The PDK used here is IHP SG13G2 with a modified .lib file: the timing, capacitance and power values were changed, while the .lef, .gds and wire RC files are unchanged. All results below are for the modified .lib, and differ from what the original PDK gives.

### src/rtl/deser_pkg.sv
// Shared types and constants for the 1-to-4 deserializer.
package deser_pkg;

    localparam int unsigned NUM_SLOTS = 4;
    localparam int unsigned SLOT_W    = 2;

    typedef enum logic {
        IDLE    = 1'b0,
        COLLECT = 1'b1
    } state_e;

endpackage : deser_pkg

### src/rtl/deser_1x4.sv
// Receive end of a 4:1 serial link: steers slot-ordered bits into a 4-bit word
// and offers the completed word downstream over a valid/ready handshake.
module deser_1x4
    import deser_pkg::*;
(
    input  logic                 clk,
    input  logic                 rst,
    input  logic                 bit_in,
    input  logic                 bit_valid,
    input  logic                 frame_start,
    input  logic                 data_ready,
    output logic [NUM_SLOTS-1:0] data_out,
    output logic                 data_valid,
    output logic [SLOT_W-1:0]    sel,
    output logic                 frame_err,
    output logic                 overflow
);

    // The last slot is written straight into data_out, so only the first
    // three slots need holding storage.
    localparam int unsigned SHIFT_W = NUM_SLOTS - 1;

    state_e               state_q, state_d;
    logic [SHIFT_W-1:0]   shift_q, shift_d;
    logic [SLOT_W-1:0]    sel_q, sel_d;
    logic [NUM_SLOTS-1:0] data_q, data_d;
    logic                 valid_q, valid_d;
    logic                 ferr_q, ferr_d;
    logic                 ovf_q, ovf_d;

    // Next-state: slot steering, word completion, handshake and error flags.
    always_comb begin
        state_d = state_q;
        shift_d = shift_q;
        sel_d   = sel_q;
        data_d  = data_q;
        valid_d = valid_q;
        ferr_d  = 1'b0;
        ovf_d   = ovf_q;

        // Pending word leaves when downstream takes it; may be re-set below.
        if (valid_q && data_ready) begin
            valid_d = 1'b0;
        end

        unique case (state_q)
            IDLE: begin
                // Bits without frame_start are outside any frame and dropped.
                if (bit_valid && frame_start) begin
                    shift_d = {SHIFT_W'(0), bit_in} & SHIFT_W'(1) | SHIFT_W'(bit_in);
                    sel_d   = SLOT_W'(1);
                    state_d = COLLECT;
                end
            end
            COLLECT: begin
                if (bit_valid) begin
                    if (frame_start) begin
                        // Early restart: the partial word is abandoned.
                        ferr_d  = 1'b1;
                        shift_d = SHIFT_W'(bit_in);
                        sel_d   = SLOT_W'(1);
                    end else if (sel_q == SLOT_W'(NUM_SLOTS - 1)) begin
                        data_d  = {bit_in, shift_q};
                        valid_d = 1'b1;
                        if (valid_q && !data_ready) begin
                            ovf_d = 1'b1;
                        end
                        sel_d   = '0;
                        state_d = IDLE;
                    end else begin
                        shift_d[sel_q] = bit_in;
                        sel_d          = sel_q + SLOT_W'(1);
                    end
                end
            end
            default: state_d = IDLE;
        endcase
    end

    // State and output registers with synchronous reset.
    always_ff @(posedge clk) begin
        if (rst) begin
            state_q <= IDLE;
            shift_q <= '0;
            sel_q   <= '0;
            data_q  <= '0;
            valid_q <= 1'b0;
            ferr_q  <= 1'b0;
            ovf_q   <= 1'b0;
        end else begin
            state_q <= state_d;
            shift_q <= shift_d;
            sel_q   <= sel_d;
            data_q  <= data_d;
            valid_q <= valid_d;
            ferr_q  <= ferr_d;
            ovf_q   <= ovf_d;
        end
    end

    assign data_out   = data_q;
    assign data_valid = valid_q;
    assign sel        = sel_q;
    assign frame_err  = ferr_q;
    assign overflow   = ovf_q;

endmodule : deser_1x4

### config.mk
export PLATFORM = ihp-sg13g2
export DESIGN_NAME = deser_1x4
export DESIGN_NICKNAME = d
export VERILOG_FILES = /design/src/rtl/deser_pkg.sv /design/src/rtl/deser_1x4.sv
export SDC_FILE = /design/constraint.sdc
export NUM_CORES = 1
export LEC_CHECK = 0
export ABC_CLOCK_PERIOD_IN_PS = 800
export BUFFER_PORTS_ARGS = -buffer_cell sg13g2_buf_2
export CAP_MARGIN = 20
export CORE_AREA = 20 20 83 86
export DETAILED_ROUTE_END_ITERATION = 16
export DIE_AREA = 0 0 103 106
export GPL_ROUTABILITY_DRIVEN = 0
export LIB_FILES = /design/modified/sg13g2_stdcell_typ_1p20V_25C.lib
export PLACE_DENSITY = 0.48
export SYNTH_ARGS = -nofsm -noshare
export SYNTH_HDL_FRONTEND = slang
export SYNTH_SLANG_ARGS = --single-unit
export TNS_END_PERCENT = 5
### constraint.sdc
create_clock -name clk -period 0.8 [get_ports clk]
set_input_delay 0.16 -clock clk [delete_from_list [all_inputs] [get_ports clk]]
set_output_delay 0.16 -clock clk [all_outputs]
set_load 0.1 [all_outputs]
### ihp-sg13g2_excerpts/config.mk
# Some lines of ihp-sg13g2/config.mk
# A value set with ?= is a default, which the design's own settings replace.
export DONT_USE_CELLS += \
sg13g2_lgcp_1 \
sg13g2_sighold \
sg13g2_slgcp_1 \
sg13g2_dfrbp_2
export MIN_ROUTING_LAYER    ?= Metal2
export MAX_ROUTING_LAYER    ?= Metal5
### ihp-sg13g2_excerpts/tech.lef
# Some lines of ihp-sg13g2/lef/sg13g2_tech.lef
LAYER Metal2
  TYPE ROUTING ;
  DIRECTION VERTICAL ;
  PITCH 0.48 ;
  WIDTH 0.20 ;
END Metal2
LAYER Metal3
  TYPE ROUTING ;
  DIRECTION HORIZONTAL ;
  PITCH 0.42 ;
  WIDTH 0.20 ;
END Metal3
LAYER Metal4
  TYPE ROUTING ;
  DIRECTION VERTICAL ;
  PITCH 0.48 ;
  WIDTH 0.20 ;
END Metal4
LAYER Metal5
  TYPE ROUTING ;
  DIRECTION HORIZONTAL ;
  PITCH 0.42 ;
  WIDTH 0.20 ;
END Metal5
# Some lines of ihp-sg13g2/lef/sg13g2_stdcell.lef
SITE CoreSite
  CLASS CORE ;
  SIZE 0.48 BY 3.78 ;
END CoreSite
### ihp-sg13g2_excerpts/setRC.tcl
# Some lines of ihp-sg13g2/setRC.tcl
# Resistance in kohm and capacitance in pF, per um of wire. Final timing uses extracted values instead.
set_layer_rc -layer Metal2 -resistance 2.53519E-03 -capacitance 1.69121E-04
set_layer_rc -layer Metal3 -resistance 1.54329E-03 -capacitance 1.82832E-04
set_layer_rc -layer Metal4 -resistance 6.31424E-04 -capacitance 1.66454E-04
set_layer_rc -layer Metal5 -resistance 6.84051E-04 -capacitance 8.57431E-05
set_wire_rc -signal -resistance 2.07259E-03 -capacitance 1.73072E-04
set_wire_rc -clock -resistance 2.48603E-03 -capacitance 1.44812E-04
### ihp-sg13g2_excerpts/modified/cells.lib
/* modified .lib: these are not the original PDK's values */
/* Excerpt of the modified library that the flow read. Cells: for some kinds of gate, the type with
   the most total area after synthesis of the first run. Some cells of the worst setup path after
   layout of the first run are included. Delay tables are given for some arcs of that path, cut to
   the rows and columns near its slews and loads. Further tables are examples, with their first few
   index points only. Other cells, attributes and tables are omitted. */
/* /design/modified/sg13g2_stdcell_typ_1p20V_25C.lib (modified) */
library (sg13g2_stdcell_typ_1p20V_25C) {
  delay_model : table_lookup;
  capacitive_load_unit (1,pf);
  leakage_power_unit : "1pW";
  time_unit : "1ns";
  voltage_unit : "1V";
  input_threshold_pct_fall : 50;
  input_threshold_pct_rise : 50;
  nom_voltage : 1.2;
  output_threshold_pct_fall : 50;
  output_threshold_pct_rise : 50;
  slew_lower_threshold_pct_fall : 20;
  slew_lower_threshold_pct_rise : 20;
  slew_upper_threshold_pct_fall : 80;
  slew_upper_threshold_pct_rise : 80;
  power_lut_template (POWER_7x7ds1) {
    variable_1 : input_transition_time;
    variable_2 : total_output_net_capacitance;
  }
  lu_table_template (TIMING_DELAY_7x7ds1) {
    variable_1 : input_net_transition;
    variable_2 : total_output_net_capacitance;
  }
  power_lut_template (passive_POWER_7x1ds1) {
    variable_1 : input_transition_time;
  }
  cell (sg13g2_a21oi_1) {
    area : 9.072;
    cell_leakage_power : 53.8042;
    pin (Y) {
      direction : "output";
      function : "!((A1*A2)+B1)";
      max_capacitance : 0.3;
      timing () {
        related_pin : "A1";
        timing_sense : negative_unate;
        timing_type : combinational;
        cell_rise (TIMING_DELAY_7x7ds1) {
          index_1 ("0.0186, 0.0966, 0.174");
          index_2 ("0.001, 0.0234, 0.039");
          values ( \
            "0.0318989, 0.121518, 0.18274", \
            "0.0494005, 0.14359, 0.205101", \
            "0.0589809, 0.162147, 0.224441" \
          );
        }
      }
      internal_power () {
        related_pin : "B1";
        rise_power (POWER_7x7ds1) {
          index_1 ("0.0186, 0.0966, 0.174");
          index_2 ("0.001, 0.0234");
          values ( \
            "0.00231502, 0.00277691", \
            "0.00225366, 0.00252001", \
            "0.00241263, 0.00244099" \
          );
        }
      }
    }
    pin (A1) {
      direction : "input";
      capacitance : 0.00379754;
    }
    pin (A2) {
      direction : "input";
      capacitance : 0.00384236;
    }
    pin (B1) {
      direction : "input";
      capacitance : 0.00362665;
    }
  }
  cell (sg13g2_and2_1) {
    area : 9.072;
    cell_leakage_power : 96.327;
    pin (X) {
      direction : "output";
      function : "(A*B)";
      max_capacitance : 0.3;
      timing () {
        related_pin : "A";
        timing_sense : positive_unate;
        timing_type : combinational;
        cell_rise (TIMING_DELAY_7x7ds1) {
          index_1 ("0.0186, 0.0966, 0.174");
          index_2 ("0.001, 0.0234, 0.039");
          values ( \
            "0.0404415, 0.0824, 0.109059", \
            "0.0600772, 0.102629, 0.129242", \
            "0.0729627, 0.116019, 0.142769" \
          );
        }
      }
    }
    pin (A) {
      direction : "input";
      capacitance : 0.0031782;
    }
    pin (B) {
      direction : "input";
      capacitance : 0.00317015;
    }
  }
  cell (sg13g2_buf_1) {
    area : 7.2576;
    cell_leakage_power : 50.7458;
    pin (X) {
      direction : "output";
      function : "A";
      max_capacitance : 0.3;
      timing () {
        related_pin : "A";
        timing_sense : positive_unate;
        timing_type : combinational;
        cell_rise (TIMING_DELAY_7x7ds1) {
          index_1 ("0.0186, 0.0966");
          index_2 ("0.001, 0.0234");
          values ( \
            "0.0323056, 0.0749548", \
            "0.0539333, 0.0969982" \
          );
        }
      }
    }
    pin (A) {
      direction : "input";
      capacitance : 0.00325928;
    }
  }
  cell (sg13g2_buf_2) {
    area : 9.072;
    pin (X) {
      direction : "output";
      function : "A";
      max_capacitance : 0.6;
      timing () {
        related_pin : "A";
        timing_sense : positive_unate;
        timing_type : combinational;
        cell_rise (TIMING_DELAY_7x7ds1) {
          index_1 ("0.0186, 0.0966");
          index_2 ("0.078, 0.1296");
          values ( \
            "0.110479, 0.157247", \
            "0.135486, 0.182222" \
          );
        }
      }
    }
    pin (A) {
      direction : "input";
      capacitance : 0.00377173;
    }
  }
  cell (sg13g2_dfrbpq_1) {
    area : 48.9888;
    cell_leakage_power : 316.52;
    pin (Q) {
      direction : "output";
      function : "IQ";
      max_capacitance : 0.3;
      timing () {
        related_pin : "CLK";
        timing_sense : non_unate;
        timing_type : rising_edge;
        cell_rise (TIMING_DELAY_7x7ds1) {
          index_1 ("0.0186, 0.0966, 0.174");
          index_2 ("0.001, 0.0234, 0.039");
          values ( \
            "0.090661, 0.128502, 0.153626", \
            "0.112452, 0.150627, 0.175818", \
            "0.12734, 0.165445, 0.190629" \
          );
        }
      }
    }
    pin (CLK) {
      direction : "input";
      capacitance : 0.00376676;
      internal_power () {
        rise_power (passive_POWER_7x1ds1) {
          index_1 ("0.0186, 0.0966, 0.174");
          values ( \
            "0.00883744, 0.0085284, 0.00854952" \
          );
        }
      }
    }
    pin (D) {
      direction : "input";
      capacitance : 0.00193068;
    }
    pin (RESET_B) {
      direction : "input";
      capacitance : 0.00691786;
    }
    ff (IQ,IQN) {
      clear : "RESET_B'";
      clocked_on : "CLK";
      next_state : "D";
    }
  }
  cell (sg13g2_inv_1) {
    area : 5.4432;
    cell_leakage_power : 32.1316;
    pin (Y) {
      direction : "output";
      function : "!(A)";
      max_capacitance : 0.3;
      timing () {
        related_pin : "A";
        timing_sense : negative_unate;
        timing_type : combinational;
        cell_rise (TIMING_DELAY_7x7ds1) {
          index_1 ("0.0186, 0.0966, 0.174");
          index_2 ("0.001, 0.0234, 0.039");
          values ( \
            "0.0230325, 0.0950845, 0.143513", \
            "0.0446134, 0.142664, 0.193023", \
            "0.0553944, 0.180354, 0.236585" \
          );
        }
      }
    }
    pin (A) {
      direction : "input";
      capacitance : 0.0028101;
    }
  }
  cell (sg13g2_mux2_1) {
    area : 18.144;
    cell_leakage_power : 174.901;
    pin (X) {
      direction : "output";
      function : "(!S*A0)+(S*A1)";
      max_capacitance : 0.3;
      timing () {
        related_pin : "A0";
        timing_sense : positive_unate;
        timing_type : combinational;
        cell_rise (TIMING_DELAY_7x7ds1) {
          index_1 ("0.0186, 0.0966");
          index_2 ("0.001, 0.0234, 0.039");
          values ( \
            "0.0660981, 0.125182, 0.16232", \
            "0.0958103, 0.155173, 0.192392" \
          );
        }
      }
    }
    pin (A0) {
      direction : "input";
      capacitance : 0.00347569;
    }
    pin (A1) {
      direction : "input";
      capacitance : 0.00360576;
    }
    pin (S) {
      direction : "input";
      capacitance : 0.00631289;
    }
  }
  cell (sg13g2_nand2_1) {
    area : 7.2576;
    cell_leakage_power : 34.1232;
    pin (Y) {
      direction : "output";
      function : "!(A*B)";
      max_capacitance : 0.3;
      timing () {
        related_pin : "A";
        timing_sense : negative_unate;
        timing_type : combinational;
        cell_rise (TIMING_DELAY_7x7ds1) {
          index_1 ("0.0186, 0.0966");
          index_2 ("0.001, 0.0234, 0.039");
          values ( \
            "0.0159026, 0.0608022, 0.0910672", \
            "0.0305939, 0.0906591, 0.122004" \
          );
        }
      }
      internal_power () {
        related_pin : "B";
        rise_power (POWER_7x7ds1) {
          index_1 ("0.0186, 0.0966, 0.174");
          index_2 ("0.001, 0.0234, 0.039");
          values ( \
            "0.00199488, 0.00214576, 0.00212052", \
            "0.00183887, 0.00200654, 0.00201186", \
            "0.00195784, 0.00194348, 0.00198143" \
          );
        }
      }
    }
    pin (A) {
      direction : "input";
      capacitance : 0.00279935;
    }
    pin (B) {
      direction : "input";
      capacitance : 0.00288878;
    }
  }
  cell (sg13g2_nor2_1) {
    area : 7.2576;
    cell_leakage_power : 38.1448;
    pin (Y) {
      direction : "output";
      function : "!(A+B)";
      max_capacitance : 0.3;
      timing () {
        related_pin : "A";
        timing_sense : negative_unate;
        timing_type : combinational;
        cell_rise (TIMING_DELAY_7x7ds1) {
          index_1 ("0.0186, 0.0966");
          index_2 ("0.001, 0.0234, 0.039");
          values ( \
            "0.029783, 0.122771, 0.186514", \
            "0.0465835, 0.144868, 0.208826" \
          );
        }
      }
    }
    pin (A) {
      direction : "input";
      capacitance : 0.00437858;
    }
    pin (B) {
      direction : "input";
      capacitance : 0.00420345;
    }
  }
  cell (sg13g2_o21ai_1) {
    area : 9.072;
    cell_leakage_power : 74.7176;
    pin (Y) {
      direction : "output";
      function : "!((A1+A2)*B1)";
      max_capacitance : 0.3;
      timing () {
        related_pin : "A1";
        timing_sense : negative_unate;
        timing_type : combinational;
        cell_rise (TIMING_DELAY_7x7ds1) {
          index_1 ("0.0186, 0.0966, 0.174");
          index_2 ("0.001, 0.0234");
          values ( \
            "0.0407733, 0.136412", \
            "0.0581625, 0.15618", \
            "0.0694692, 0.173097" \
          );
        }
      }
    }
    pin (A1) {
      direction : "input";
      capacitance : 0.00360756;
    }
    pin (A2) {
      direction : "input";
      capacitance : 0.00357444;
    }
    pin (B1) {
      direction : "input";
      capacitance : 0.0034343;
    }
  }
  cell (sg13g2_or2_1) {
    area : 9.072;
    cell_leakage_power : 67.788;
    pin (X) {
      direction : "output";
      function : "(A+B)";
      max_capacitance : 0.3;
      timing () {
        related_pin : "A";
        timing_sense : positive_unate;
        timing_type : combinational;
        cell_rise (TIMING_DELAY_7x7ds1) {
          index_1 ("0.0186, 0.0966");
          index_2 ("0.001, 0.0234, 0.039");
          values ( \
            "0.03382, 0.0734046, 0.0994644", \
            "0.0561182, 0.0960168, 0.122108" \
          );
        }
      }
    }
    pin (A) {
      direction : "input";
      capacitance : 0.00357969;
    }
    pin (B) {
      direction : "input";
      capacitance : 0.00333082;
    }
  }
  cell (sg13g2_tiehi) {
    area : 7.2576;
    cell_leakage_power : 31.9364;
    pin (L_HI) {
      direction : "output";
      function : "1";
    }
  }
}
The following results are with the modified .lib, not the original.
# Use of the excerpt's cells after synthesis of the first run
[synth_cells_by_type] cell="dfrbpq_1" count=13 total_area_um2=636.9
[synth_cells_by_type] cell="nand2_1" count=9 total_area_um2=65.3
[synth_cells_by_type] cell="a21oi_1" count=7 total_area_um2=63.5
[synth_cells_by_type] cell="and2_1" count=4 total_area_um2=36.3
[synth_cells_by_type] cell="o21ai_1" count=4 total_area_um2=36.3
[synth_cells_by_type] cell="nor2_1" count=4 total_area_um2=29.0
[synth_cells_by_type] cell="mux2_1" count=1 total_area_um2=18.1
[synth_cells_by_type] cell="inv_1" count=2 total_area_um2=10.9
[synth_cells_by_type] cell="or2_1" count=1 total_area_um2=9.1
[synth_cells_by_type] cell="buf_1" count=1 total_area_um2=7.3
[synth_cells_by_type] cell="tiehi" count=1 total_area_um2=7.3
[synth_cells_by_type] cell="other types (9)" count=15 total_area_um2=165.1
[synth_cells_by_type] cell="total" count=62 total_area_um2=1085.0

# Worst setup path after layout of the first run, arc by arc
# With extracted wires. A load is pins plus wire; the timer also models wire resistance, so a delay can differ from the table's value at that load.
[layout_launch] path_kind="flip-flop to output port" launch_clk_at_ns=0.1223
[layout_arcs] cell="dfrbpq_1" pins="CLK to Q" edge_in_out="rise to rise" wire_delay_in_ns=0.0000 in_slew_ns=0.0632 fanout=7 output_load_pF=0.0324 cell_delay_ns=0.1554
[layout_arcs] cell="buf_1" pins="A to X" edge_in_out="rise to rise" wire_delay_in_ns=0.0002 in_slew_ns=0.0793 fanout=4 output_load_pF=0.0149 cell_delay_ns=0.0759
[layout_arcs] cell="buf_2" pins="A to X" edge_in_out="rise to rise" wire_delay_in_ns=0.0000 in_slew_ns=0.0452 fanout=1 output_load_pF=0.1031 cell_delay_ns=0.1406
[layout_capture] arrival_ns=0.4961 t_required_ns=0.6400 setup_slack_ns=0.1439

The following results are with the modified .lib, not the original.
==> results of run 1 <==
-- stage by stage --
step | hold slack [ns] | cells | utilization (%) | area (um^2) | total power [mW]
5_1_grt | 0.129 | 93 | 35.6 | 1340 | 1.10
3_5_place_dp | 0.173 | 89 | 34.6 | 1310 | 0.808
4_1_cts | 0.133 | 93 | 35.6 | 1340 | 1.07
2_1_floorplan | 0.163 | 74 | - | 1170 | 0.781
3_3_place_gp | 0.174 | 89 | 34.6 | 1310 | 0.809
6_report | 0.138 | 93 | 35.6 | 1340 | 1.06
-- routing by layer --
| layer | track usage, % | wire length [um] |
|---|---|---|
| Metal4 | 0 | 15 |
| Metal2 | 6.62 | 997 |
| Metal3 | 4.21 | 837 |
| Metal5 | 0 | 0 |
-- layout by cell type, fill, tap and decap left out --
| cell | netlist | routed |
|---|---|---|
| buf_1 | 1 | 2 |
| nand3b_1 | 2 | 2 |
| tiehi | 1 | 13 |
| nand2_1 | 9 | 9 |
| and3_2 | 1 | 1 |
| nand4_1 | 1 | 1 |
| inv_1 | 2 | 2 |
| nor3_1 | 1 | 1 |
| nand3_1 | 4 | 4 |
| or2_1 | 1 | 1 |
| mux2_1 | 1 | 1 |
| buf_2 | 0 | 18 |
| nor2_1 | 4 | 4 |
| and2_1 | 4 | 4 |
| nand2_2 | 1 | 1 |
| o21ai_1 | 4 | 4 |
| a221oi_1 | 2 | 2 |
| dfrbpq_1 | 13 | 13 |
| nor2b_2 | 1 | 1 |
| a21oi_1 | 7 | 7 |
| nor2b_1 | 2 | 2 |
-- cells in the mapped netlist --
cell | count | area share (%)
dfrbpq_1 | 13 | 59
o21ai_1 | 4 | 3.3
nand4_1 | 1 | 1.0
nand3_1 | 4 | 3.3
nand3b_1 | 2 | 2.3
mux2_1 | 1 | 1.7
nor2b_1 | 2 | 1.7
nand2_1 | 9 | 6.0
inv_1 | 2 | 1.0
a21oi_1 | 7 | 5.9
a221oi_1 | 2 | 2.7
nor2b_2 | 1 | 1.2
buf_1 | 1 | 0.67
nor2_1 | 4 | 2.7
or2_1 | 1 | 0.84
nand2_2 | 1 | 1.0
and3_2 | 1 | 1.2
nor3_1 | 1 | 0.84
and2_1 | 4 | 3.3
tiehi | 1 | 0.67
-- kinds of logic after synthesis --
logic type	Yosys count	synth area share, %
flops	13	58.7
other cells	1	0.669
compound gates	13	11.9
mux	1	1.67
buf+inv	3	1.67
simple gates	31	25.4
-- cell type report --
cell class / instances / share of cell area [%]
inverters: 2 / 0.811
tie cells: 13 / 7.03
clock buffers: 4 / 2.70
flip-flops and latches: 13 / 47.4
multi-input cells: 45 / 31.5
repair buffers: 16 / 10.5
-- sequential cells by signal, indices dropped and copies added, names as in the netlist --
name and flops:
data_valid 1, overflow 1, shift_q 3, data_out 4, state_q 1, sel 2, frame_err 1
-- power breakdown --
part	internal (mW)	switching (mW)
combinational	0.0223	0.0575
clock	0.0974	0.166
sequential	0.709	0.00688
total	0.829	0.231
-- path summary, 6_finish.rpt --
path | startpoint | to | slack (ns) | depth (start not counted)
setup reg to reg | state_q | data_out[0] | 0.27 | 4
setup / recovery | sel[1] | sel[1] | 0.14 | 2
hold reg to reg | overflow | overflow | 0.18 | 2
hold / removal | rst | shift_q[0] | 0.14 | 2
==> metrics, run 1 <==
outcome=completed; register area=between 600 and 700 um^2; vias in the first global route=approximately 520; WP buf/inv=2; fin crit period=0.656 ns; max-slew violation count=0; Reg clk slew, reported paths=0.06 ns; clock skew=0.00731 ns; I/O Pins=15; Die Wd=103 um; CP Capture Type=primary output; relative slew slack=94.4%; Die Height=~110 um; number of max-cap violations=0; post-synthesis register bit count=13; worst vdd ir=3.27 mV; Yosys warning total=1; Synth Cell Area=0.00109 mm^2; total track usage=2.62%; die area=between 0.01 and 0.015 mm^2; Port Buffers=14; CTS resizes=0; GR Overflow Total=0; first-pass GRT wire length=around 3100 um; worst slew pin tran=0.140 ns; Area growth syn-to-layout=23.7%; Critical Path Max Stage Delay=0.16 ns; Fin. Hold Viols=0; Starting Density=28.7%; share of layout cells above drive strength 1=22.6%; number of diodes=0; htree depth=1; Hold Path Class=in2reg; largest net degree at the start of global routing=9; worst skew pair latency=0.12 ns; FILL cells=257; crit path kind=reg2out; root buf cell=buf_2; final setup fails=0; final wirelength=1850 um; DR pass1 iterations=4; Power Density=between 700 and 800 mW/mm^2; RSZ-0062 raised after global routing=false; Seq/Total Area, Yosys=58.7%; clk buf depth=2; Via Count=just under 500; # Taps=0; antenna violations before repair=0; fmax=1520 MHz; Avg Synthesized Cell Area=approximately 18 um^2; Nets=100; initial DRC count=32; period utilisation layout=82.0%; Rows=16; cts bufs inserted=3; worst path required time=about 0.64 ns; clock sinks=13; cells after synthesis=between 60 and 70; Critical Path Start Type=register; Post-CTS Setup Inserts=0; DRC Markers=0; Hold-fix buffers, CTS=0; Core Footprint=around 0.0038 mm^2; Setup Slack @ Placement=0.167 ns; CP cell instances=buf_1 > buf_2; CTS tree=done; drt wl/cell=19.9 um; Fin Setup TNS=0 ns; drt via density=5.28; CP max stage cell=dfrbpq_1; CP delay by family, top=buffers and inverters; leak pwr=~85 nW; CP Data Arrival Time=0.50 ns; critical-path maximum fanout=7; pins over their fanout limit=0; multi-input logic area=423 um^2; Netlist cell types=20; Antenna Nets Post-Route=0; PnR worst setup slack=roughly 0.14 ns; Detailed Place HPWL=1490 um
Power figures use the tool's default switching activity.
==> inputs of run 2 (changes only) <==
- ABC_AREA: unset -> 1
- PLACE_DENSITY: 0.48 -> 0.49
The following results are with the modified .lib, not the original.
==> run 2 against run 1 <==
  * Via count rose by 1.6%
  * Sequential power is 1% higher
  * Die area stayed put
  * Critical path depth fell by 1
  * Worst setup slack better by 0.065 ns
  * Wire length grew 0.11%
  * Synthesized cell count rose by 18%
  * Critical path type unchanged
  * Highest routed layer unchanged
==> metrics, run 2 <==
Rows=16 (unchanged); FF-to-FF path depth=6 (+2); worst path required time=0.64 ns (about the same); Detailed Place HPWL=1480 um (-0.55%); die area=0.0109 mm^2 (unchanged); post-synthesis register bit count=13 (unchanged); Area growth syn-to-layout=22.5%; Fin. Hold Viols=0 (unchanged); Via Count=499 (+1.6%); DR pass1 iterations=4 (unchanged); drt via density=4.80 (-9.1%); hold path endpoint=shift_q[2]; clock sinks=13 (unchanged); Nets=111 (+11%); CTS tree=done; CP Data Arrival Time=0.43 ns (-0.07 ns); pins over their fanout limit=0 (unchanged); CP cell instances=buf_2; fin crit period=0.591 ns (-0.0650 ns); Die Height=106 um (unchanged); Yosys warning total=1 (unchanged); outcome=completed; leak pwr=82.4 nW (-2.8%); Critical Path Start Type=register; worst slew pin tran=0.140 ns (-0.0000284 ns); final wirelength=1850 um (+0.11%); hold_sp=rst; commonest non-fill, non-tap cell in the layout=buf_2; Netlist cell types=18 (-10%); Port Buffers=14 (unchanged); CP max stage cell=dfrbpq_1; Starting Density=30.3% (+1.5 points); Seq/Total Area, Yosys=55.7% (-3.0 points); Die Wd=103 um (unchanged); Critical Path Max Stage Delay=0.16 ns (about the same); DRC Markers=0 (unchanged); most frequent cells in the layout=buf_2, dfrbpq_1, tiehi; clock skew=0.00227 ns (-0.00504 ns); first-pass GRT wire length=3090 um (+1.2%); critical-path maximum fanout=7 (unchanged); Commonest cells post-synth=dfrbpq_1, nand2_1, a21oi_1, o21ai_1, inv_1; Avg Synthesized Cell Area=15.7 um^2 (-11%); vias in the first global route=553 (+7.0%); Hold-fix buffers, CTS=0 (unchanged); worst vdd ir=2.88 mV (-12%); top cell type's share of synthesized area=55.7% (-3.0 points); Total Power=1.11 mW (+4.3%); antenna violations before repair=0 (unchanged); FF-to-FF Start=sel[1]; largest net degree at the start of global routing=9 (unchanged); Power Density=789 mW/mm^2 (about the same); number of diodes=0 (unchanged); Antenna Nets Post-Route=0 (unchanged); I/O Pins=15 (unchanged); crit path kind=reg2out; routed wl Metal4=26 um (+73%); FILL cells=255 (-0.78%); total track usage=2.62% (unchanged); Synth area leaders=dfrbpq_1, a21oi_1, nand2_1; max-slew violation count=0 (unchanged); Reg clk slew, reported paths=0.06 ns (about the same); htree depth=1 (unchanged); leading area contributor after synthesis=dfrbpq_1; Fin Setup TNS=0 ns (unchanged); top-count cell post-synth=dfrbpq_1; RSZ-0062 raised after global routing=false; Hold Path Class=in2reg; WP buf/inv=1 (-1); CP delay by family, top=flip-flops; cells after synthesis=73 (+18%); # Taps=0 (unchanged); Post-CTS Setup Inserts=0 (unchanged); period utilisation layout=73.9% (-8.1 points); max reg flops=4 (unchanged); CTS resizes=0 (unchanged); FF-to-FF setup slack=0.21 ns (-0.06 ns); GR Overflow Total=0 (unchanged); Metal2 WL=1000 um (+0.60%); initial DRC count=30 (-6.3%); fmax=1690 MHz (+11%); post-route cell area=0.00140 mm^2 (+4.3%); Metal3 wire len=822 um (-1.8%); number of max-cap violations=0 (unchanged); final setup fails=0 (unchanged); Min-Delay Path Depth=2 (unchanged); drt wl/cell=17.8 um (-10%); main flop type after synthesis=dfrbpq_1; root buf cell=buf_2; reg2reg end=data_out[1]; CP Capture Type=primary output; cts bufs inserted=3 (unchanged); post-placement cell area=0.00136 mm^2 (+4.4%); clk buf depth=2 (unchanged); worst skew pair latency=0.12 ns (about the same); Core Footprint=0.00377 mm^2 (unchanged); relative slew slack=94.4% (about the same); Synth Cell Area=0.00114 mm^2 (+5.4%); share of layout cells above drive strength 1=25.0% (+2.4 points)
[run 2: logic make-up (layout without fill, tap and decap cells)]
| logic type | after synthesis | in the layout | share of synthesized area, % |
|---|---|---|---|
| buffers and inverters | 10 | 29 | 5.56 |
| and+or+nand+nor | 29 | 29 | 21.3 |
| AOI/OAI and AO/OA | 20 | 20 | 16.8 |
| other | 1 | 13 | 0.635 |
| DFF | 13 | 13 | 55.7 |
[run 2: worst max path at each step]
| stage | from | endpoint | slack (ns) | cells after the start |
|---|---|---|---|---|
| final | sel[1] | sel[1] | 0.21 | 1 |
| after global routing | sel[1] | data_out[1] | 0.14 | 6 |
| after CTS | sel[1] | sel[1] | 0.20 | 1 |
| after detailed placement | bit_valid | data_out[1] | 0.19 | 6 |
| after global placement | bit_valid | data_out[3] | 0.21 | 6 |
| after floorplan | sel[1] | overflow | 0.10 | 6 |
[run 2: area by class of cell]
type / instances / area, um^2 / share of cell area, %
Multi-Input combinational cell: 49 / 435 / 31.1
Tie cell: 13 / 94.3 / 6.74
Timing Repair Buffer: 15 / 134 / 9.59
Clock buffer: 4 / 36.3 / 2.59
Sequential cell: 13 / 637 / 45.5
Inverter: 10 / 63.5 / 4.53
[run 2: power by group]
group,switching [mW],internal (mW)
sequential,0.0119,0.714
combinational,0.0846,0.0268
clock,0.171,0.0976
[run 2: routing by layer]
layer | track usage (%) | part of all wire [%]
Metal2 | 6.62 | 54
Metal3 | 4.21 | 44
Metal4 | 0 | 1.4
Metal5 | 0 | 0
[run 2: metrics by stage]
step	utilization [%]	instances	hold WS [ns]	setup slack, ns
global placement	36.2	100	0.171	0.209
global route	37.1	104	0.156	0.135
floorplan	-	85	0.165	0.104
detailed placement	36.2	100	0.172	0.193
finish	37.1	104	0.159	0.209
CTS	37.1	104	0.153	0.197
